This design was run with modified .lib files in place of the original ASAP7 PDK's. Gate delays, capacitances and power were changed (see the excerpt below), so these are not the results of the original ASAP7. The PDK's .lef, .gds and wire RC files are unchanged.

$ cat src/rtl/wb_arb_pkg.sv
// rtl/wb_arb_pkg.sv - shared constants and helpers for the writeback arbiter
package wb_arb_pkg;

  localparam logic [4:0] REG_X0 = 5'd0;

  typedef enum logic {
    SRC_IP  = 1'b0,
    SRC_LSP = 1'b1
  } wb_src_e;

  // Writes aimed at x0 are architecturally dropped, so they only retire.
  function automatic logic is_write(input logic valid, input logic wb_en, input logic [4:0] dst);
    return valid && wb_en && (dst != REG_X0);
  endfunction

endpackage

$ cat src/rtl/wb_arb.sv
// rtl/wb_arb.sv - writeback arbiter for the single register-file write port
module wb_arb
  import wb_arb_pkg::*;
#(
  parameter int STARVE_LIMIT = 3
) (
  input  logic        clk,
  input  logic        rst,
  input  logic [4:0]  ip_wb_dst,
  input  logic [63:0] ip_wb_result,
  input  logic [63:0] ip_wb_pc,
  input  logic        ip_wb_wb_en,
  input  logic        ip_wb_valid,
  output logic        ip_wb_ready,
  input  logic [4:0]  lsp_wb_dst,
  input  logic [63:0] lsp_wb_result,
  input  logic [63:0] lsp_wb_pc,
  input  logic        lsp_wb_wb_en,
  input  logic        lsp_wb_valid,
  output logic        lsp_wb_ready,
  output logic        rf_wen,
  output logic [4:0]  rf_wdst,
  output logic [63:0] rf_wdata,
  output logic [63:0] retire_cnt
);

  localparam logic [3:0] LIMIT = 4'(STARVE_LIMIT);

  logic [3:0] starve_cnt;
  logic       ip_req, lsp_req, contended;
  logic       grant_ip, grant_lsp;
  logic       ip_acc, lsp_acc;
  logic       unused_pc;

  assign unused_pc = ^{ip_wb_pc, lsp_wb_pc};

  always_comb begin
    ip_req    = is_write(ip_wb_valid, ip_wb_wb_en, ip_wb_dst);
    lsp_req   = is_write(lsp_wb_valid, lsp_wb_wb_en, lsp_wb_dst);
    contended = ip_req && lsp_req;
    grant_lsp = lsp_req && (!ip_req || (starve_cnt < LIMIT));
    grant_ip  = ip_req && !grant_lsp;
    // Retire-only entries bypass the write port and are always accepted.
    ip_wb_ready  = !rst && ((ip_wb_valid && !ip_req) || grant_ip);
    lsp_wb_ready = !rst && ((lsp_wb_valid && !lsp_req) || grant_lsp);
    ip_acc  = ip_wb_valid && ip_wb_ready;
    lsp_acc = lsp_wb_valid && lsp_wb_ready;
  end

  always_ff @(posedge clk) begin
    if (rst) begin
      starve_cnt <= 4'd0;
    end else if (contended && grant_lsp) begin
      if (starve_cnt != 4'hF) starve_cnt <= starve_cnt + 4'd1;
    end else if (grant_ip || !ip_wb_valid) begin
      starve_cnt <= 4'd0;
    end
  end

  always_ff @(posedge clk) begin
    if (rst) begin
      rf_wen   <= 1'b0;
      rf_wdst  <= 5'd0;
      rf_wdata <= 64'd0;
    end else begin
      rf_wen <= grant_ip || grant_lsp;
      if (grant_lsp) begin
        rf_wdst  <= lsp_wb_dst;
        rf_wdata <= lsp_wb_result;
      end else if (grant_ip) begin
        rf_wdst  <= ip_wb_dst;
        rf_wdata <= ip_wb_result;
      end
    end
  end

  always_ff @(posedge clk) begin
    if (rst) retire_cnt <= 64'd0;
    else     retire_cnt <= retire_cnt + 64'(ip_acc) + 64'(lsp_acc);
  end

`ifdef VERBOSE
  always_ff @(posedge clk) begin
    if (ip_acc)
      $display("wb_arb: pc=%h dst=%0d data=%h src=%s", ip_wb_pc, ip_wb_dst, ip_wb_result, SRC_IP.name());
    if (lsp_acc)
      $display("wb_arb: pc=%h dst=%0d data=%h src=%s", lsp_wb_pc, lsp_wb_dst, lsp_wb_result, SRC_LSP.name());
  end
`endif

endmodule

$ cat config.mk
export PLATFORM = asap7
export DESIGN_NAME = wb_arb
export DESIGN_NICKNAME = d
export VERILOG_FILES = /design/src/rtl/wb_arb_pkg.sv /design/src/rtl/wb_arb.sv
export SDC_FILE = /design/constraint.sdc
export NUM_CORES = 1
export LEC_CHECK = 0
export ABC_AREA = 1
export BC_NLDM_LIB_FILES = /design/modified/asap7sc7p5t_AO_RVT_FF_nldm_211120.lib /design/modified/asap7sc7p5t_INVBUF_RVT_FF_nldm_220122.lib /design/modified/asap7sc7p5t_OA_RVT_FF_nldm_211120.lib /design/modified/asap7sc7p5t_SIMPLE_RVT_FF_nldm_211120.lib /design/modified/asap7sc7p5t_SEQ_RVT_FF_nldm_220123.lib
export BUFFER_PORTS_ARGS = -buffer_cell BUFx2_ASAP7_75t_R
export CAP_MARGIN = 20
export CORE_MARGIN = 2
export CORE_UTILIZATION = 40
export CORNER = BC
export CTS_BUF_LIST = BUFx8_ASAP7_75t_R
export DETAILED_ROUTE_END_ITERATION = 8
export GPL_ROUTABILITY_DRIVEN = 0
export PLACE_DENSITY = 0.68
export SYNTH_ARGS = -nofsm -noshare
export SYNTH_HDL_FRONTEND = slang
export SYNTH_SLANG_ARGS = --single-unit
$ cat constraint.sdc
# times in ps, capacitances in fF
create_clock -name clk -period 380 [get_ports clk]
set_input_delay 19 -clock clk [delete_from_list [all_inputs] [get_ports clk]]
set_output_delay 19 -clock clk [all_outputs]
set_load 1 [all_outputs]
$ cat asap7_excerpts/config.mk
# Some lines of asap7/config.mk
# The design's config.mk overrides what is set with ?=.
export DONT_USE_CELLS          = *x1p*_ASAP7* *xp*_ASAP7*
export DONT_USE_CELLS          += SDF* ICG*
export PLACE_DENSITY ?= 0.60
export MIN_ROUTING_LAYER       ?= M2
export MIN_CLK_ROUTING_LAYER   ?= M4
export MAX_ROUTING_LAYER       ?= M7
$ cat asap7_excerpts/tech.lef
# Some lines of asap7/lef/asap7_tech_1x_201209.lef
LAYER M2
  TYPE ROUTING ;
  DIRECTION HORIZONTAL ;
  WIDTH 0.018 ;
  PITCH 0.045 0.036 ;
END M2
LAYER M3
  TYPE ROUTING ;
  DIRECTION VERTICAL ;
  PITCH 0.036 ;
  WIDTH 0.018 ;
END M3
LAYER M4
  TYPE ROUTING ;
  DIRECTION HORIZONTAL ;
  PITCH 0.048 ;
  WIDTH 0.024 ;
END M4
LAYER M5
  TYPE ROUTING ;
  DIRECTION VERTICAL ;
  PITCH 0.048 ;
  WIDTH 0.024 ;
END M5
LAYER M6
  TYPE ROUTING ;
  DIRECTION HORIZONTAL ;
  PITCH 0.064 ;
  WIDTH 0.032 ;
END M6
LAYER M7
  TYPE ROUTING ;
  DIRECTION VERTICAL ;
  PITCH 0.064 ;
  WIDTH 0.032 ;
  TYPE ROUTING ;
  DIRECTION VERTICAL ;
END M7
# Some lines of asap7/lef/asap7sc7p5t_28_R_1x_220121a.lef
SITE asap7sc7p5t
  CLASS CORE ;
  SIZE 0.054 BY 0.270 ;
END asap7sc7p5t
$ cat asap7_excerpts/setRC.tcl
# Some lines of asap7/setRC.tcl
# Resistance in kohm and capacitance in fF, per um of wire. Final timing uses extracted values instead.
set_layer_rc -layer M2 -resistance 4.62311E-02 -capacitance 1.84542E-01
set_layer_rc -layer M3 -resistance 3.63251E-02 -capacitance 1.53955E-01
set_layer_rc -layer M4 -resistance 2.03083E-02 -capacitance 1.89434E-01
set_layer_rc -layer M5 -resistance 1.93005E-02 -capacitance 1.71593E-01
set_layer_rc -layer M6 -resistance 1.18619E-02 -capacitance 1.76146E-01
set_layer_rc -layer M7 -resistance 1.25311E-02 -capacitance 1.47030E-01
set_wire_rc -signal -resistance 3.23151E-02 -capacitance 1.73323E-01
set_wire_rc -clock -resistance 5.13971E-02 -capacitance 1.44549E-01
$ cat asap7_excerpts/modified/cells.lib
/* modified .lib: these are not the original PDK's values */
/* Excerpt of the modified library that the flow read. Cells: for some kinds of gate, the type with
   the most total area after synthesis (run 1). It also covers part of the worst setup path after
   layout (run 1). Delay tables are given for some arcs of that path, cut to the rows and columns
   near its slews and loads. Of an arc's conditions, only those that set its delay on the path are
   kept. Further tables are examples, with their first few index points only. All files have the
   units and conditions of the first. Everything else is left out. */
/* /design/modified/asap7sc7p5t_AO_RVT_FF_nldm_211120.lib (modified) */
library (asap7sc7p5t_AO_RVT_FF_nldm_211120) {
  delay_model : table_lookup;
  capacitive_load_unit (1,ff);
  leakage_power_unit : "1pW";
  time_unit : "1ps";
  voltage_unit : "1V";
  nom_voltage : 0.77;
  lu_table_template (delay_template_7x7_x1) {
    variable_1 : input_net_transition;
    variable_2 : total_output_net_capacitance;
  }
  power_lut_template (power_template_7x7_x1) {
    variable_1 : input_transition_time;
    variable_2 : total_output_net_capacitance;
  }
  cell (AO21x1_ASAP7_75t_R) {
    area : 0.08748;
    pin (Y) {
      direction : output;
      function : "(A1 * A2) + (B)";
      timing () {
        related_pin : "A1";
        timing_sense : positive_unate;
        timing_type : combinational;
        cell_fall (delay_template_7x7_x1) {
          index_1 ("20, 40");
          index_2 ("0.72, 1.44");
          values ( \
            "9.87173, 11.038", \
            "12.1022, 13.2947" \
          );
        }
      }
    }
    pin (A1) {
      direction : input;
      capacitance : 0.657208;
    }
    pin (A2) {
      direction : input;
      capacitance : 0.672223;
    }
    pin (B) {
      direction : input;
      capacitance : 0.672531;
    }
  }
  cell (AOI21x1_ASAP7_75t_R) {
    area : 0.11664;
    leakage_power () {
      value : 42.0122;
    }
    pin (Y) {
      direction : output;
      function : "(!A1 * !B) + (!A2 * !B)";
      internal_power () {
        related_pin : "B";
        when : "(!A1 * !A2)";
        rise_power (power_template_7x7_x1) {
          index_1 ("5, 10");
          index_2 ("0.36, 0.72, 1.44");
          values ( \
            "0.302064, 0.306511, 0.311133", \
            "0.296981, 0.299448, 0.3038" \
          );
        }
      }
    }
    pin (A1) {
      direction : input;
      capacitance : 1.31418;
    }
    pin (A2) {
      direction : input;
      capacitance : 1.15516;
    }
    pin (B) {
      direction : input;
      capacitance : 1.31612;
    }
  }
}
/* /design/modified/asap7sc7p5t_INVBUF_RVT_FF_nldm_220122.lib (modified) */
library (asap7sc7p5t_INVBUF_RVT_FF_nldm_211120) {
  lu_table_template (delay_template_7x7_x1) {
    variable_1 : input_net_transition;
    variable_2 : total_output_net_capacitance;
  }
  power_lut_template (power_template_7x7_x1) {
    variable_1 : input_transition_time;
    variable_2 : total_output_net_capacitance;
  }
  cell (BUFx2_ASAP7_75t_R) {
    area : 0.0729;
    leakage_power () {
      value : 44.3591;
    }
    pin (Y) {
      direction : output;
      function : "A";
      timing () {
        related_pin : "A";
        timing_sense : positive_unate;
        timing_type : combinational;
        cell_rise (delay_template_7x7_x1) {
          index_1 ("5, 10, 20");
          index_2 ("1.44, 2.88");
          values ( \
            "7.6998, 9.08748", \
            "8.625, 10.0091", \
            "10.2646, 11.6401" \
          );
        }
      }
    }
    pin (A) {
      direction : input;
      capacitance : 0.68091;
    }
  }
  cell (INVx1_ASAP7_75t_R) {
    area : 0.04374;
    leakage_power () {
      value : 30.0069;
    }
    pin (Y) {
      direction : output;
      function : "!A";
      internal_power () {
        related_pin : "A";
        rise_power (power_template_7x7_x1) {
          index_1 ("5, 10, 20");
          index_2 ("0.72, 1.44");
          values ( \
            "0.135819, 0.139881", \
            "0.130771, 0.133215", \
            "0.132534, 0.133489" \
          );
        }
      }
    }
    pin (A) {
      direction : input;
      capacitance : 1.00506;
    }
  }
  cell (INVx2_ASAP7_75t_R) {
    area : 0.05832;
    pin (Y) {
      direction : output;
      function : "!A";
      timing () {
        related_pin : "A";
        timing_sense : negative_unate;
        timing_type : combinational;
        cell_fall (delay_template_7x7_x1) {
          index_1 ("20, 40, 80");
          index_2 ("5.76, 11.52, 23.04");
          values ( \
            "10.4717, 15.5476, 25.4283", \
            "13.5985, 19.9685, 30.2314", \
            "17.4562, 26.1635, 39.0972" \
          );
        }
      }
    }
    pin (A) {
      direction : input;
      capacitance : 1.94106;
    }
  }
}
/* /design/modified/asap7sc7p5t_OA_RVT_FF_nldm_211120.lib (modified) */
library (asap7sc7p5t_OA_RVT_FF_nldm_211120) {
  lu_table_template (delay_template_7x7_x1) {
    variable_1 : input_net_transition;
    variable_2 : total_output_net_capacitance;
  }
  cell (OAI21x1_ASAP7_75t_R) {
    area : 0.11664;
    leakage_power () {
      value : 53.1133;
    }
    pin (Y) {
      direction : output;
      function : "(!A1 * !A2) + (!B)";
      timing () {
        related_pin : "A1";
        timing_sense : negative_unate;
        timing_type : combinational;
        cell_rise (delay_template_7x7_x1) {
          index_1 ("5, 10, 20");
          index_2 ("0.72, 1.44, 2.88");
          values ( \
            "7.09041, 8.87224, 12.3197", \
            "8.49045, 10.2443, 13.7023", \
            "10.827, 12.9963, 16.7005" \
          );
        }
      }
    }
    pin (A1) {
      direction : input;
      capacitance : 1.35074;
    }
    pin (A2) {
      direction : input;
      capacitance : 1.17602;
    }
    pin (B) {
      direction : input;
      capacitance : 1.50299;
    }
  }
}
/* /design/modified/asap7sc7p5t_SIMPLE_RVT_FF_nldm_211120.lib (modified) */
library (asap7sc7p5t_SIMPLE_RVT_FF_nldm_250407) {
  lu_table_template (delay_template_7x7) {
    variable_1 : input_net_transition;
    variable_2 : total_output_net_capacitance;
  }
  cell (AND3x1_ASAP7_75t_R) {
    area : 0.08748;
    pin (Y) {
      direction : output;
      function : "(A * B * C)";
      timing () {
        related_pin : "A";
        timing_sense : positive_unate;
        timing_type : combinational;
        cell_fall (delay_template_7x7) {
          index_1 ("10, 20");
          index_2 ("1.44, 2.88, 5.76");
          values ( \
            "10.0621, 12.6208, 17.5339", \
            "11.8716, 14.474, 19.4048" \
          );
        }
      }
    }
    pin (A) {
      direction : input;
      capacitance : 0.940784;
    }
    pin (B) {
      direction : input;
      capacitance : 0.881924;
    }
    pin (C) {
      direction : input;
      capacitance : 0.9294;
    }
  }
  cell (AND4x1_ASAP7_75t_R) {
    area : 0.10206;
    cell_leakage_power : 32.8585;
    leakage_power () {
      value : 32.8585;
    }
    pin (Y) {
      direction : output;
      function : "(A * B * C * D)";
    }
    pin (A) {
      direction : input;
      capacitance : 0.94693;
    }
    pin (B) {
      direction : input;
      capacitance : 0.883957;
    }
    pin (C) {
      direction : input;
      capacitance : 0.88144;
    }
    pin (D) {
      direction : input;
      capacitance : 0.907281;
    }
  }
  cell (FAx1_ASAP7_75t_R) {
    area : 0.20412;
    cell_leakage_power : 72.715;
    leakage_power () {
      value : 72.715;
    }
    pin (CON) {
      direction : output;
      function : "(!A * !B) + (!A * !CI) + (!B * !CI)";
      timing () {
        related_pin : "A";
        timing_sense : negative_unate;
        timing_type : combinational;
        when : "(B * !CI)";
        cell_rise (delay_template_7x7) {
          index_1 ("5, 10, 20");
          index_2 ("1.44, 2.88, 5.76");
          values ( \
            "10.8739, 15.4346, 24.5008", \
            "11.7077, 16.2821, 25.3637", \
            "13.2188, 17.8047, 26.9084" \
          );
        }
      }
    }
    pin (SN) {
      direction : output;
      function : "(A * B * !CI) + (A * !B * CI) + (!A * B * CI) + (!A * !B * !CI)";
    }
    pin (A) {
      direction : input;
      capacitance : 2.20674;
    }
    pin (B) {
      direction : input;
      capacitance : 2.42134;
    }
    pin (CI) {
      direction : input;
      capacitance : 1.78339;
    }
  }
  cell (NAND2x1_ASAP7_75t_R) {
    area : 0.08748;
    cell_leakage_power : 68.6414;
    leakage_power () {
      value : 68.6414;
    }
    pin (Y) {
      direction : output;
      function : "(!A) + (!B)";
      timing () {
        related_pin : "A";
        timing_sense : negative_unate;
        timing_type : combinational;
        cell_rise (delay_template_7x7) {
          index_1 ("5, 10, 20, 40");
          index_2 ("5.76, 11.52");
          values ( \
            "16.3972, 28.0905", \
            "17.7106, 29.418", \
            "20.368, 32.1072", \
            "25.7873, 37.5267" \
          );
        }
      }
    }
    pin (A) {
      direction : input;
      capacitance : 1.17609;
    }
    pin (B) {
      direction : input;
      capacitance : 1.1778;
    }
  }
  cell (NOR2x1_ASAP7_75t_R) {
    area : 0.08748;
    cell_leakage_power : 32.5698;
    leakage_power () {
      value : 32.5698;
    }
    pin (Y) {
      direction : output;
      function : "(!A * !B)";
    }
    pin (A) {
      direction : input;
      capacitance : 1.30733;
    }
    pin (B) {
      direction : input;
      capacitance : 1.32503;
    }
  }
  cell (NOR2x2_ASAP7_75t_R) {
    area : 0.1458;
    pin (Y) {
      direction : output;
      function : "(!A * !B)";
      timing () {
        related_pin : "B";
        timing_sense : negative_unate;
        timing_type : combinational;
        cell_fall (delay_template_7x7) {
          index_1 ("20, 40");
          index_2 ("2.88, 5.76, 11.52");
          values ( \
            "10.6288, 14.4871, 20.8647", \
            "13.4781, 18.5223, 26.4257" \
          );
        }
      }
    }
    pin (A) {
      direction : input;
      capacitance : 2.52997;
    }
    pin (B) {
      direction : input;
      capacitance : 2.6719;
    }
  }
  cell (OR2x2_ASAP7_75t_R) {
    area : 0.08748;
    cell_leakage_power : 77.9633;
    leakage_power () {
      value : 77.9633;
    }
    pin (Y) {
      direction : output;
      function : "(A) + (B)";
    }
    pin (A) {
      direction : input;
      capacitance : 0.683202;
    }
    pin (B) {
      direction : input;
      capacitance : 0.68073;
    }
  }
  cell (OR3x1_ASAP7_75t_R) {
    area : 0.08748;
    pin (Y) {
      direction : output;
      function : "(A) + (B) + (C)";
      timing () {
        related_pin : "C";
        timing_sense : positive_unate;
        timing_type : combinational;
        cell_rise (delay_template_7x7) {
          index_1 ("20, 40, 80");
          index_2 ("2.88, 5.76, 11.52, 23.04");
          values ( \
            "13.1281, 17.9624, 27.4996, 46.5121", \
            "15.0436, 19.9102, 29.4749, 48.4892", \
            "17.5022, 22.3349, 31.915, 50.9967" \
          );
        }
      }
    }
    pin (A) {
      direction : input;
      capacitance : 0.777897;
    }
    pin (B) {
      direction : input;
      capacitance : 0.729693;
    }
    pin (C) {
      direction : input;
      capacitance : 0.769059;
    }
  }
}
/* /design/modified/asap7sc7p5t_SEQ_RVT_FF_nldm_220123.lib (modified) */
library (asap7sc7p5t_SEQ_RVT_FF_nldm_220123) {
  lu_table_template (delay_template_7x7) {
    variable_1 : input_net_transition;
    variable_2 : total_output_net_capacitance;
  }
  power_lut_template (passive_power_template_7x1) {
    variable_1 : input_transition_time;
  }
  cell (DFFHQNx1_ASAP7_75t_R) {
    area : 0.2916;
    leakage_power () {
      value : 94.9397;
    }
    pin (QN) {
      direction : output;
      function : "IQN";
      timing () {
        related_pin : "CLK";
        timing_sense : non_unate;
        timing_type : rising_edge;
        cell_rise (delay_template_7x7) {
          index_1 ("5, 10");
          index_2 ("1.44, 2.88, 5.76, 11.52");
          values ( \
            "31.8941, 36.5783, 44.4186, 58.1427", \
            "33.2126, 37.9021, 45.76, 59.4954" \
          );
        }
      }
    }
    pin (CLK) {
      direction : input;
      capacitance : 0.50113;
      internal_power () {
        when : "(!D * !QN)";
        fall_power (passive_power_template_7x1) {
          index_1 ("5, 10, 20");
          values ( \
            "1.03651, 1.02815, 1.0207" \
          );
        }
      }
    }
    pin (D) {
      direction : input;
      capacitance : 0.596496;
    }
    ff (IQN,IQNN) {
      clocked_on : "CLK";
      next_state : "!D";
    }
  }
}
(results with the modified .lib)
Cells and area after synthesis (run 1), for the excerpt's cell types.
Cells by type: DFFHQNx1 (number 136, total area 39.658 µm²); AOI21x1 (number 108, total area 12.597 µm²); AO21x1 (number 115, total area 10.060 µm²); INVx1 (number 230, total area 10.060 µm²); AND4x1 (number 70, total area 7.144 µm²); OR2x2 (number 81, total area 7.086 µm²); NOR2x1 (number 65, total area 5.686 µm²); NAND2x1 (number 46, total area 4.024 µm²); BUFx2 (number 46, total area 3.353 µm²); AND3x1 (number 22, total area 1.925 µm²); NOR2x2 (number 7, total area 1.021 µm²); OAI21x1 (number 4, total area 0.467 µm²); INVx2 (number 4, total area 0.233 µm²); FAx1 (number 1, total area 0.204 µm²); OR3x1 (number 2, total area 0.175 µm²); other types (13) (number 105, total area 12.437 µm²); all cells (number 1042, total area 116.130 µm²).

Worst setup path after layout (run 1), arc by arc. Extracted parasitics: loads include the wires, and delays are computed at the effective capacitance, not at the whole load.

Kind: reg2reg. Launch clock arrival: 29.2 ps.

Arcs: DFFHQNx1 (arc CLK -> QN, edges rise -> rise, wire delay to the input 0.0 ps, slew at the input 8.3 ps, load 5.20 fF, cell delay 43.5 ps, output arrival 72.7 ps); NOR2x1 (arc B -> Y, edges rise -> fall, wire delay to the input 0.5 ps, slew at the input 34.7 ps, load 2.33 fF, cell delay 15.4 ps, output arrival 88.7 ps); AOI21x1 (arc A1 -> Y, edges fall -> rise, wire delay to the input 0.2 ps, slew at the input 18.7 ps, load 6.42 fF, cell delay 13.0 ps, output arrival 101.9 ps); NAND2x1 (arc B -> Y, edges rise -> fall, wire delay to the input 0.2 ps, slew at the input 25.2 ps, load 2.48 fF, cell delay 10.4 ps, output arrival 112.5 ps); AND3x1 (arc A -> Y, edges fall -> fall, wire delay to the input 0.3 ps, slew at the input 14.0 ps, load 3.04 fF, cell delay 13.5 ps, output arrival 126.3 ps); FAx1 (arc A -> CON, edges fall -> rise, wire delay to the input 0.2 ps, slew at the input 14.0 ps, load 3.62 fF, cell delay 19.1 ps, output arrival 145.6 ps); OR3x1 (arc C -> Y, edges rise -> rise, wire delay to the input 0.3 ps, slew at the input 34.2 ps, load 5.91 fF, cell delay 19.4 ps, output arrival 165.3 ps); NOR2x2 (arc B -> Y, edges rise -> fall, wire delay to the input 0.3 ps, slew at the input 24.5 ps, load 7.69 fF, cell delay 16.8 ps, output arrival 182.4 ps); AND2x2 (arc A -> Y, edges fall -> fall, wire delay to the input 1.0 ps, slew at the input 24.5 ps, load 5.60 fF, cell delay 19.4 ps, output arrival 202.9 ps); NAND2x1 (arc A -> Y, edges fall -> rise, wire delay to the input 0.5 ps, slew at the input 13.4 ps, load 7.32 fF, cell delay 20.7 ps, output arrival 224.0 ps); INVx2 (arc A -> Y, edges rise -> fall, wire delay to the input 2.2 ps, slew at the input 40.2 ps, load 10.67 fF, cell delay 16.6 ps, output arrival 242.8 ps); AO21x1 (arc A1 -> Y, edges fall -> fall, wire delay to the input 4.4 ps, slew at the input 32.1 ps, load 1.36 fF, cell delay 12.2 ps, output arrival 259.4 ps); AOI21x1 (arc A1 -> Y, edges fall -> rise, wire delay to the input 0.1 ps, slew at the input 5.8 ps, load 0.62 fF, cell delay 3.6 ps, output arrival 263.2 ps).

Arrival time: 263.2 ps. Data required time: 398.4 ps. Slack: 135.2 ps.

(results with the modified .lib)
==> results of run 1 <==
-- metal layers --
metal	vias to the layer above	track usage	wire [um]
M1	4068	-	-
M2	5323	0.1806	1170
M3	693	0.1647	1442
M4	143	0.06715	547
M5	0	0.03211	175
M6	0	0	0
M7	-	0	0
-- cell usage after synthesis, types with 2 or more instances --
cell / number / area, um^2
NAND3x1_ASAP7_75t_R: 4 / 0.6415
OAI21x1_ASAP7_75t_R: 4 / 0.4666
INVx2_ASAP7_75t_R: 4 / 0.2333
AND4x1_ASAP7_75t_R: 70 / 7.144
NOR2x2_ASAP7_75t_R: 7 / 1.021
AND2x2_ASAP7_75t_R: 15 / 1.312
BUFx3_ASAP7_75t_R: 4 / 0.3499
DFFHQNx1_ASAP7_75t_R: 136 / 39.66
NOR2x1_ASAP7_75t_R: 65 / 5.686
AO31x2_ASAP7_75t_R: 10 / 2.333
INVx1_ASAP7_75t_R: 230 / 10.06
OR4x1_ASAP7_75t_R: 60 / 6.124
OR3x1_ASAP7_75t_R: 2 / 0.1750
OA21x2_ASAP7_75t_R: 3 / 0.3062
AND3x1_ASAP7_75t_R: 22 / 1.925
AO21x1_ASAP7_75t_R: 115 / 10.06
NAND2x2_ASAP7_75t_R: 3 / 0.4374
BUFx2_ASAP7_75t_R: 46 / 3.353
OR2x2_ASAP7_75t_R: 81 / 7.086
NAND2x1_ASAP7_75t_R: 46 / 4.024
AOI21x1_ASAP7_75t_R: 108 / 12.60
-- critical path: cells and delay by family (launching register included) --
| family | cells | cell delay, ps |
|---|---|---|
| compound gates | 3 | 29 |
| fa+ha+maj | 1 | 19 |
| buf+inv | 1 | 17 |
| flops | 1 | 44 |
| simple gates | 7 | 116 |
-- power by group through the flow --
| stage | Combinational [W] | Sequential [W] | Clock (W) |
|---|---|---|---|
| 2_1_floorplan | 0.000155 | 0.000848 | 0 |
| 3_3_place_gp | 0.000248 | 0.000849 | 0 |
| 3_5_place_dp | 0.000249 | 0.000849 | 0 |
| 4_1_cts | 0.000277 | 0.000832 | 0.000581 |
| 5_1_grt | 0.000290 | 0.000830 | 0.000595 |
| 6_report | 0.000279 | 0.000830 | 0.000577 |
-- area by class of cell --
class | instances | area, um^2 | area share
Multi-Input combinational cell | 620 | 62.34 | 0.4229
Sequential cell | 136 | 39.66 | 0.2690
Timing Repair Buffer | 370 | 27.35 | 0.1855
Inverter | 235 | 10.38 | 0.07042
Tap cell | 124 | 3.616 | 0.02453
Clock buffer | 18 | 3.149 | 0.02136
Clock inverter | 13 | 0.9185 | 0.006231
-- stage by stage --
step                      instance area [um^2]  hold WS [ps]  setup WS [ps]    util  cells
after global placement                   137.4         32.03          112.3  0.4842   1404
after floorplan                          116.1         23.99          145.9       -   1042
after global routing                     147.4        0.1075          125.9  0.5194   1516
final                                    147.4         1.263          135.2  0.5194   1516
after CTS                                147.0       0.01968          135.6  0.5178   1510
after detailed placement                 137.4         32.20          111.3  0.4842   1404
-- what timing repair did --
action | in CTS | in global routing
gates resized for setup | 0 | 0
endpoints found under the hold margin | 57 | 5
hold buffers | 75 | 6
-- registers in the layout, indices dropped and copies added, names as in the netlist --
register	count
retire_cnt	64
rf_wdata	64
rf_wdst	5
rf_wen	1
starve_cnt	2
-- logic make-up after synthesis --
kind of cell,share of synthesized area
buffers and inverters,0.1222
AND/OR/NAND/NOR,0.3112
flip-flops,0.3415
AO/OA/AOI/OAI,0.2234
adder cells (fa/ha/maj),0.001758
-- path summary, 6_finish.rpt --
path	end	slack, ps	startpoint
hold / removal	rf_wdata[21]	1	ip_wb_result[21]
setup / recovery	retire_cnt[47]	135	starve_cnt[0]
hold reg to reg	retire_cnt[62]	32	retire_cnt[62]
setup reg to reg	retire_cnt[47]	135	starve_cnt[0]
==> out/results.md, run 1 <==
| Item | This run | Unit |
|:---|:---|:---|
| P&R area growth vs syn | 26.94 | % |
| Post-DRT Antenna Nets | 0 | - |
| Combinational cell fraction of total power | 0.165 | - |
| Per-cell routed wire length | 2.200 | um |
| Hold crit path type | input port to register | - |
| Via count | 10227 | - |
| Post-synthesis cell count | 1042 | - |
| Core Region | 283.8 | um^2 |
| Min cycle time layout | 244.8 | ps |
| Vias in the first global route | 9500 | - |
| Part of the power in registers | 0.492 | - |
| Port bufs | 279 | - |
| Worst vdd ir | 3224 | uV |
| Vias per cell | 6.746 | - |
| Level count of the clock H-tree | 4 | - |
| CTS tree | built | - |
| Detailed-route DRC error count | 0 | - |
| Number of buffers added for setup after CTS | 0 | - |
| Number of register bits inferred by synthesis | 136 | - |
| Clock transition at the registers of the reported paths | 9 | ps |
| Worst-path fanout max | 9 | - |
| Clk Latency, worst-skew pair | 31 | ps |
| Number of hold violations in the final report | 0 | - |
| Crit start category | register | - |
| Switching share of power | 0.2274 | - |
| Cell Rows | 62 | - |
| Worst clock skew on the final layout | 3.425 | ps |
| List of cells traversed by the critical path | NOR2x1 > AOI21x1 > NAND2x1 > AND3x1 > FAx1 > OR3x1 > NOR2x2 > AND2x2 > NAND2x1 > INVx2 > AO21x1 > AOI21x1 | - |
| Max Clock Freq | 4085 | MHz |
| Slowest Stage Delay on Critical Path | 44 | ps |
| Share of synthesized area occupied by flip-flops and latches | 0.3415 | - |
| Static Leak | 54.77 | nW |
| Clock power share | 0.342 | - |
| Post-synthesis cell area | 116.1 | um^2 |
| Global-route wire length before repair | 5058 | um |
| Maximum clock insertion buffer count | 2 | - |
| Endpoint type of the worst setup path | register | - |
| Count of fill cells added during filler insertion | 1550 | - |
| Total number of yosys warnings | 1 | - |
| Fraction of the cycle the final worst path needs | 0.6441 | - |
| Number of antenna repair diodes | 0 | - |
| Sinks on the clock net | 136 | - |
| Io pins | 408 | - |
| Number of detailed-route iterations in the first pass | 3 | - |
| Dpl hpwl | 2553 | um |
| Final count of pins violating max slew | 0 | - |
| Kind of critical path | register to register | - |
| Sum of routed wire length over all layers | 3335 | um |
| RSZ-0062 raised after global routing | no | - |
| Post-synth net total | 1315 | - |
| Max Cap Viol | 0 | - |
| Share of flip-flops with an asynchronous set or reset | 0 | - |
| Overall global routing resource usage | 0.09003 | - |
| Data required time at the worst endpoint | 398 | ps |
| Dominant register cell in the synthesized netlist | DFFHQNx1_ASAP7_75t_R | - |
| Effective utilization at floorplan | 0.4091 | - |
| Rel. slew slack | 0.2735 | - |
| Setup violation total in the final timing report | 0 | - |
| Final total power | 0.001686 | W |
| Critical-path top delay cell | DFFHQNx1_ASAP7_75t_R | - |
| Average cell area after synthesis | 0.1114 | um^2 |
| Clock root buffer | BUFx8_ASAP7_75t_R | - |
| Die span in x | 21.04 | um |
| Total Neg Setup Slack | 0 | ps |
| Hold-critical path depth | 4 | - |
| Initial drt markers | 155 | - |
| Highest-count cells in the layout ignoring fill and taps | BUFx2_ASAP7_75t_R (360), INVx1_ASAP7_75t_R (230), DFFHQNx1_ASAP7_75t_R (136) | - |
| Cell-internal power | 0.001303 | W |
| Least-Margin Pin Slew | 232.5 | ps |
| Die Footprint | 442.6 | um^2 |
| Result of the run | finished clean | - |
| Reg2reg path depth | 12 | - |
| Height of the die | 21.04 | um |
| Most common library cell in the layout ignoring fill and taps | BUFx2_ASAP7_75t_R | - |
| Power per standard cell area | 11440 | mW/mm^2 |
| Num CTS Buffers | 17 | - |
| Number of distinct library cell variants in the gate-level netlist after synthesis | 28 | - |
| CP Data Arrival Time | 263 | ps |
| Maximum number of pins on one net before global-route repair | 73 | - |
| Final global-route overflow total | 0 | - |
| Fraction of layout instances using a drive strength above 1 | 0.3786 | - |
| Final net count | 1653 | - |
| Switching component of the power | 0.0003834 | W |
Note: power is estimated with default switching activity, not from simulation.
==> run 2, diff against run 1 <==
--- a/config.mk
+++ b/config.mk
@@ -15,7 +15,7 @@
 export CTS_BUF_LIST = BUFx8_ASAP7_75t_R
 export DETAILED_ROUTE_END_ITERATION = 8
 export GPL_ROUTABILITY_DRIVEN = 0
-export PLACE_DENSITY = 0.68
+export PLACE_DENSITY = 0.7
 export SYNTH_ARGS = -nofsm -noshare
 export SYNTH_HDL_FRONTEND = slang
 export SYNTH_SLANG_ARGS = --single-unit
==> constraint.sdc (replaced) <==
# times in ps, capacitances in fF
create_clock -name clk -period 220 [get_ports clk]
set_input_delay 11 -clock clk [delete_from_list [all_inputs] [get_ports clk]]
set_output_delay 11 -clock clk [all_outputs]
set_load 1 [all_outputs]
(results with the modified .lib)
==> run 2 against run 1 <==
Net effect:
- utilization rose by 5.0 points
- non-clock buffer count up 185
- clock power is 87% higher
- combinational power increased by 120%
- sequential share of layout area fell by 2.4 points
- critical endpoint is now retire_cnt[54]
- critical path depth decreased by 1
==> out/results.md, run 2 (synthesis results as in run 1) <==
| Item | This run | Unit | Delta |
|:---|:---|:---|:---|
| Cell Area, Placed | 138.5 | um^2 | +0.76% |
| Level count of the clock H-tree | 4 | - | unchanged |
| Global-route wire length before repair | 5628 | um | +11% |
| Number of standard cells in the final layout excluding fillers | 1702 | - | +12% |
| Power per standard cell area | 19270 | mW/mm^2 | +68% |
| Detailed-route DRC error count | 0 | - | unchanged |
| Vias in the first global route | 10772 | - | +13% |
| Post-DRT Antenna Nets | 0 | - | unchanged |
| List of cells traversed by the critical path | NOR2x1 > AOI21x1 > NAND2x1 > AND3x2 > FAx1 > OR3x2 > OR2x2 > NOR2x1 > AND3x1 > NAND3x1 > AOI21x1 | - |  |
| Largest registers | retire_cnt: 64 flops, rf_wdata: 64 flops, rf_wdst: 5 flops | - |  |
| Cell-internal power | 0.002429 | W | +86% |
| Number of antenna repair diodes | 0 | - | unchanged |
| Most common library cell in the layout ignoring fill and taps | BUFx2_ASAP7_75t_R | - |  |
| Final net count | 1838 | - | +11% |
| Clock root buffer | BUFx8_ASAP7_75t_R | - |  |
| Io pins | 408 | - | unchanged |
| Effective utilization at floorplan | 0.4091 | - | unchanged |
| Count of placed standard cells including taps | 1415 | - | +0.78% |
| Clk Latency, worst-skew pair | 30 | ps | about the same |
| Crit start category | register | - |  |
| Overall global routing resource usage | 0.09995 | - | +0.009923 |
| CP Data Arrival Time | 235 | ps | -29 ps |
| Maximum clock insertion buffer count | 2 | - | unchanged |
| Critical path buffer and inverter count | 0 | - | -1 |
| Critical-path top delay cell | DFFHQNx1_ASAP7_75t_R | - |  |
| Clock power share | 0.346 | - | +0.004 |
| Final count of pins violating max slew | 0 | - | unchanged |
| Max Cap Viol | 0 | - | unchanged |
| Initial drt markers | 185 | - | +19% |
| CTS tree | built | - |  |
| Max Clock Freq | 4631 | MHz | +13% |
| Area taken by multi-input logic gates | 62.43 | um^2 | +0.14% |
| RSZ-0062 raised after global routing | yes | - |  |
| Final core area utilization | 0.5692 | - | +0.04988 |
| Part of the power in registers | 0.461 | - | -0.031 |
| Number of detailed-route iterations in the first pass | 4 | - | +1 |
| Combinational cell fraction of total power | 0.193 | - | +0.028 |
| Die Footprint | 442.6 | um^2 | unchanged |
| Height of the die | 21.04 | um | unchanged |
| Setup violation total in the final timing report | 0 | - | unchanged |
| Per-cell routed wire length | 2.175 | um | -1.2% |
| Rel. slew slack | 0.2937 | - | +0.02026 |
| Result of the run | finished clean | - |  |
| Worst vdd ir | 7097 | uV | +120% |
| Switching component of the power | 0.0006852 | W | +79% |
| Final global-route overflow total | 0 | - | unchanged |
| Clock transition at the registers of the reported paths | 7 | ps | -2 ps |
| Vias per cell | 6.627 | - | -1.8% |
| Worst path top cell family by delay | simple AND/OR/NAND/NOR gates | - |  |
| Number of hold violations in the final report | 0 | - | unchanged |
| Cell Rows | 62 | - | unchanged |
| Die span in x | 21.04 | um | unchanged |
| Sinks on the clock net | 136 | - | unchanged |
| Post-layout instance area | 161.6 | um^2 | +9.6% |
| Hold crit path type | input port to register | - |  |
| Num CTS Buffers | 17 | - | unchanged |
| Fraction of the cycle the final worst path needs | 0.9815 | - | +0.3374 |
| Data required time at the worst endpoint | 239 | ps | -160 ps |
| Port bufs | 279 | - | unchanged |
| Slowest Stage Delay on Critical Path | 37 | ps | -6 ps |
| Maximum number of pins on one net before global-route repair | 73 | - | unchanged |
| Worst-path fanout max | 6 | - | -3 |
| Count of fill cells added during filler insertion | 1385 | - | -11% |
| Via count | 11279 | - | +10% |
| Static Leak | 59.81 | nW | +9.2% |
| Switching share of power | 0.2201 | - | -0.007345 |
| Worst clock skew on the final layout | 2.832 | ps | -0.5935 ps |
| Least-Margin Pin Slew | 226.0 | ps | -6.482 ps |
| P&R area growth vs syn | 39.13 | % |  |
| Kind of critical path | register to register | - |  |
| Sequential cell area in the final layout | 39.66 | um^2 | unchanged |
| Highest-count cells in the layout ignoring fill and taps | BUFx2_ASAP7_75t_R (533), INVx1_ASAP7_75t_R (231), DFFHQNx1_ASAP7_75t_R (136) | - |  |
| Fraction of layout instances using a drive strength above 1 | 0.4531 | - | +0.07451 |
| Core Region | 283.8 | um^2 | unchanged |
| Total Neg Setup Slack | 0 | ps | unchanged |
| Min cycle time layout | 215.9 | ps | -28.83 ps |
| Sum of routed wire length over all layers | 3701 | um | +11% |
| Dpl hpwl | 2627 | um | +2.9% |
| Endpoint type of the worst setup path | register | - |  |
-- run 2: per-layer routing --
layer	vias to the layer above	share of wire	wire [um]	global-route usage
M3	916	0.45	1673	0.1938
M7	-	0.0014	5	0.001287
M4	159	0.17	616	0.06732
M1	4439	-	-	-
M2	5759	0.33	1204	0.1955
M6	2	0.0011	4	0
M5	4	0.053	197	0.03312
-- run 2: layout make-up --
cell class,count,share of cell area
repair buffers,555,0.2538
inverters,235,0.06434
clock buffers,21,0.02274
multi-input cells,620,0.3864
flip-flops and latches,136,0.2454
well taps,124,0.02238
clock inverters,11,0.004873
-- run 2: power by group through the flow --
stage / Sequential (W) / Combinational [W] / Clock (W)
after floorplan: 0.00146 / 0.000267 / 0
after global placement: 0.00147 / 0.000430 / 0
after detailed placement: 0.00147 / 0.000432 / 0
after CTS: 0.00144 / 0.000591 / 0.00108
after global routing: 0.00144 / 0.000622 / 0.00111
final: 0.00144 / 0.000602 / 0.00108
-- run 2: path summary, 6_finish.rpt --
kind | start | to | slack, ps | depth (start not counted)
worst max register to register | starve_cnt[1] | retire_cnt[54] | 4 | 11
worst max-delay path | starve_cnt[1] | retire_cnt[54] | 4 | 11
worst min register to register | retire_cnt[62] | retire_cnt[62] | 33 | 1
worst min-delay path | rst | starve_cnt[1] | 0.8 | 3
-- run 2: per-stage QoR --
stage                     hold slack (ps)  setup slack (ps)  total power, W
after CTS                          0.1328             7.779        0.003113
after floorplan                     15.99            0.6348        0.001732
final                              0.7943             4.061        0.003114
after global routing              0.03973           -0.7194        0.003165
after global placement              23.95             3.210        0.001896
after detailed placement            24.27             2.138        0.001898
-- run 2: timing repair --
| action | 4_1_cts | 5_1_grt |
|---|---|---|
| setup buffers | 0 | 1 |
| resized for setup | 0 | 1 |
| setup endpoints to repair | 0 | 3 |
| hold endpoints to repair | 70 | 2 |
| hold buffers | 252 | 2 |
-- run 2: tightest hold or removal path, cell delays in order --
cell and delay, ps:
BUFx2_ASAP7_75t_R 8, BUFx3_ASAP7_75t_R 13, AOI21x1_ASAP7_75t_R 5
==> run 3, diff against run 2 <==
--- a/config.mk
+++ b/config.mk
@@ -16,6 +16,8 @@
 export DETAILED_ROUTE_END_ITERATION = 8
 export GPL_ROUTABILITY_DRIVEN = 0
 export PLACE_DENSITY = 0.7
+export REMOVE_ABC_BUFFERS = 1
+export SLEW_MARGIN = 20
 export SYNTH_ARGS = -nofsm -noshare
 export SYNTH_HDL_FRONTEND = slang
 export SYNTH_SLANG_ARGS = --single-unit
(results with the modified .lib)
==> run 3 against run 2 <==
Net effect:
- sequential share of layout area fell by 0.14 points
- non-clock buffer count rose by 14
- register-to-register slack improved by 3 ps
- via count rose by 1.6%
- die area did not move
- global-route usage rose by 0.44 points
- combinational power rose by 2%
- utilization rose by 0.32 points
- final cell count rose by 0.82%
- critical path type unchanged
==> out/results.md, run 3 (synthesis results as in run 1) <==
| Item | This run | Unit | Delta |
|:---|:---|:---|:---|
| Critical path buffer and inverter count | 1 | - | +1 |
| GRT M3 Usage | 0.2064 | - | +0.01257 |
| Core Region | 283.8 | um^2 | unchanged |
| Critical-path top delay cell | DFFHQNx1_ASAP7_75t_R | - |  |
| Post-layout instance area | 162.5 | um^2 | +0.57% |
| Per-cell routed wire length | 2.252 | um | +3.6% |
| Slowest Stage Delay on Critical Path | 35 | ps | -3 ps |
| First element of the critical path | starve_cnt[0] | - |  |
| Most crowded layer after global routing | M3 | - |  |
| Smallest setup slack after layout | 6.979 | ps | +2.918 ps |
| Least-Margin Pin Slew | 161.3 | ps | -64.69 ps |
| Dpl hpwl | 2689 | um | +2.4% |
| Min cycle time layout | 213.0 | ps | -2.918 ps |
| Initial drt markers | 277 | - | +50% |
| Number of hold violations in the final report | 0 | - | unchanged |
| WL M4 | 667 | um | +8.3% |
| Wire length the detailed router placed on M2 | 1240 | um | +3.0% |
| Fraction of layout instances using a drive strength above 1 | 0.4579 | - | +0.004809 |
| RSZ-0062 raised after global routing | no | - |  |
| Height of the die | 21.04 | um | unchanged |
| Vias per cell | 6.678 | - | +0.78% |
| Max Clock Freq | 4694 | MHz | +1.4% |
| Final hold slack | 1.455 | ps | +0.6612 ps |
| Die Footprint | 442.6 | um^2 | unchanged |
| Static Leak | 60.20 | nW | +0.65% |
| Max Cap Viol | 0 | - | unchanged |
| Hold crit path type | input port to register | - |  |
| Maximum clock insertion buffer count | 2 | - | unchanged |
| Worst-path fanout max | 6 | - | unchanged |
| Number of antenna repair diodes | 0 | - | unchanged |
| Final count of pins violating max slew | 0 | - | unchanged |
| List of cells traversed by the critical path | NOR2x1 > AOI21x1 > NAND2x1 > AND3x1 > FAx1 > OR3x2 > NOR2x2 > AND2x2 > NAND2x1 > INVx2 > AO21x1 > AND2x2 | - |  |
| Number of detailed-route iterations in the first pass | 4 | - | unchanged |
| Most common library cell in the layout ignoring fill and taps | BUFx2_ASAP7_75t_R | - |  |
| Highest-count cells in the layout ignoring fill and taps | BUFx2_ASAP7_75t_R (541), INVx1_ASAP7_75t_R (231), DFFHQNx1_ASAP7_75t_R (136) | - |  |
| Area taken by multi-input logic gates | 62.43 | um^2 | unchanged |
| Sequential cell area in the final layout | 39.66 | um^2 | unchanged |
| Fraction of the cycle the final worst path needs | 0.9683 | - | -0.01326 |
| Clk Latency, worst-skew pair | 30 | ps | about the same |
| Port bufs | 279 | - | unchanged |
| Kind of critical path | register to register | - |  |
| Num CTS Buffers | 17 | - | unchanged |
| Detailed-route DRC error count | 0 | - | unchanged |
| M4 demand-to-capacity share in global routing | 0.06856 | - | +0.001242 |
| Global-route wire length before repair | 5845 | um | +3.9% |
| Total Neg Setup Slack | 0 | ps | unchanged |
| Data required time at the worst endpoint | 240 | ps | about the same |
| Clock root buffer | BUFx8_ASAP7_75t_R | - |  |
| M2 track demand over resource | 0.2061 | - | +0.01060 |
| CTS tree | built | - |  |
| Overall global routing resource usage | 0.1043 | - | +0.004367 |
| Maximum number of pins on one net before global-route repair | 76 | - | +4.1% |
| P&R area growth vs syn | 39.92 | % |  |
| Result of the run | finished clean | - |  |
| Count of fill cells added during filler insertion | 1368 | - | -1.2% |
| Sum of routed wire length over all layers | 3864 | um | +4.4% |
| Sinks on the clock net | 136 | - | unchanged |
| CP Data Arrival Time | 233 | ps | -2 ps |
| Largest registers | retire_cnt: 64 flops, rf_wdata: 64 flops, rf_wdst: 5 flops | - |  |
| Worst vdd ir | 7048 | uV | -0.70% |
| Cell Rows | 62 | - | unchanged |
| Cell Area, Placed | 138.9 | um^2 | +0.32% |
| Detailed-routed wire length on M3 | 1789 | um | +6.9% |
| Vias in the first global route | 10818 | - | +0.43% |
| Final net count | 1852 | - | +0.76% |
| Worst path top cell family by delay | simple AND/OR/NAND/NOR gates | - |  |
| Worst slack at placement | -2.589 | ps | -4.727 ps |
| Endpoint type of the worst setup path | register | - |  |
| Startpoint of the tightest hold check path | lsp_wb_result[60] | - |  |
| Power per standard cell area | 18900 | mW/mm^2 | -1.9% |
| Setup violation total in the final timing report | 0 | - | unchanged |
| Level count of the clock H-tree | 4 | - | unchanged |
| Post-DRT Antenna Nets | 0 | - | unchanged |
| Crit start category | register | - |  |
| Final global-route overflow total | 0 | - | unchanged |
| Startpoint of the most critical register-to-register path | starve_cnt[0] | - |  |
| Die span in x | 21.04 | um | unchanged |
| Clock transition at the registers of the reported paths | 8 | ps | about the same |
| Worst clock skew on the final layout | 3.046 | ps | +0.2143 ps |
| Io pins | 408 | - | unchanged |
| Via count | 11460 | - | +1.6% |
| Effective utilization at floorplan | 0.4091 | - | unchanged |
| Rel. slew slack | 0.4959 | - | +0.2021 |
run 3: cell count changes in the layout (fill, tap and decap cells not counted), sizes merged:
cell and change:
BUF +12, INV +2
run 3: per-layer routing:
metal	vias up	share of wire
M3	959	0.46
M7	-	0
M6	0	0
M2	5874	0.32
M5	0	0.043
M4	160	0.17
M1	4467	-
run 3: area by class of cell:
cell class | instances | share of cell area
Clock inverter | 13 | 0.005563
Timing Repair Buffer | 569 | 0.2596
Inverter | 235 | 0.06389
Tap cell | 124 | 0.02225
Sequential cell | 136 | 0.2441
Clock buffer | 19 | 0.02046
Multi-Input combinational cell | 620 | 0.3842
run 3: worst register-to-register path: cells and delay by family, from the launching register on:
kind / cells / stage delay (ps)
fa+ha+maj: 1 / 16
compound gates: 2 / 19
buf+inv: 1 / 12
simple gates: 8 / 122
flops: 1 / 35
run 3: path summary, 6_finish.rpt:
path                    end  slack (ps)  depth (start not counted)
max          retire_cnt[31]           7                         12
max reg2reg  retire_cnt[31]           7                         12
min            rf_wdata[60]           1                          4
min reg2reg  retire_cnt[62]          33                          1
run 3: repair_timing:
item	4_1_cts	5_1_grt
setup endpoints to repair	0	14
resized for setup	0	3
hold buffers	262	0
setup buffers	0	1
endpoints found under the hold margin	70	0
run 3: power breakdown:
group	switching (W)	internal, W	total, W
logic	0.000259	0.000357	0.000615
clock network	0.000417	0.000604	0.00102
registers	0.0000186	0.00142	0.00144
total	0.000694	0.00238	0.00307
run 3: metrics by stage:
| step | utilization | instances | total power (W) |
|---|---|---|---|
| 5_1_grt | 0.5725 | 1716 | 0.003121 |
| 4_1_cts | 0.5717 | 1715 | 0.003068 |
| 3_5_place_dp | 0.4895 | 1421 | 0.001904 |
| 6_report | 0.5725 | 1716 | 0.003072 |
| 2_1_floorplan | - | 991 | 0.001721 |
| 3_3_place_gp | 0.4895 | 1421 | 0.001902 |
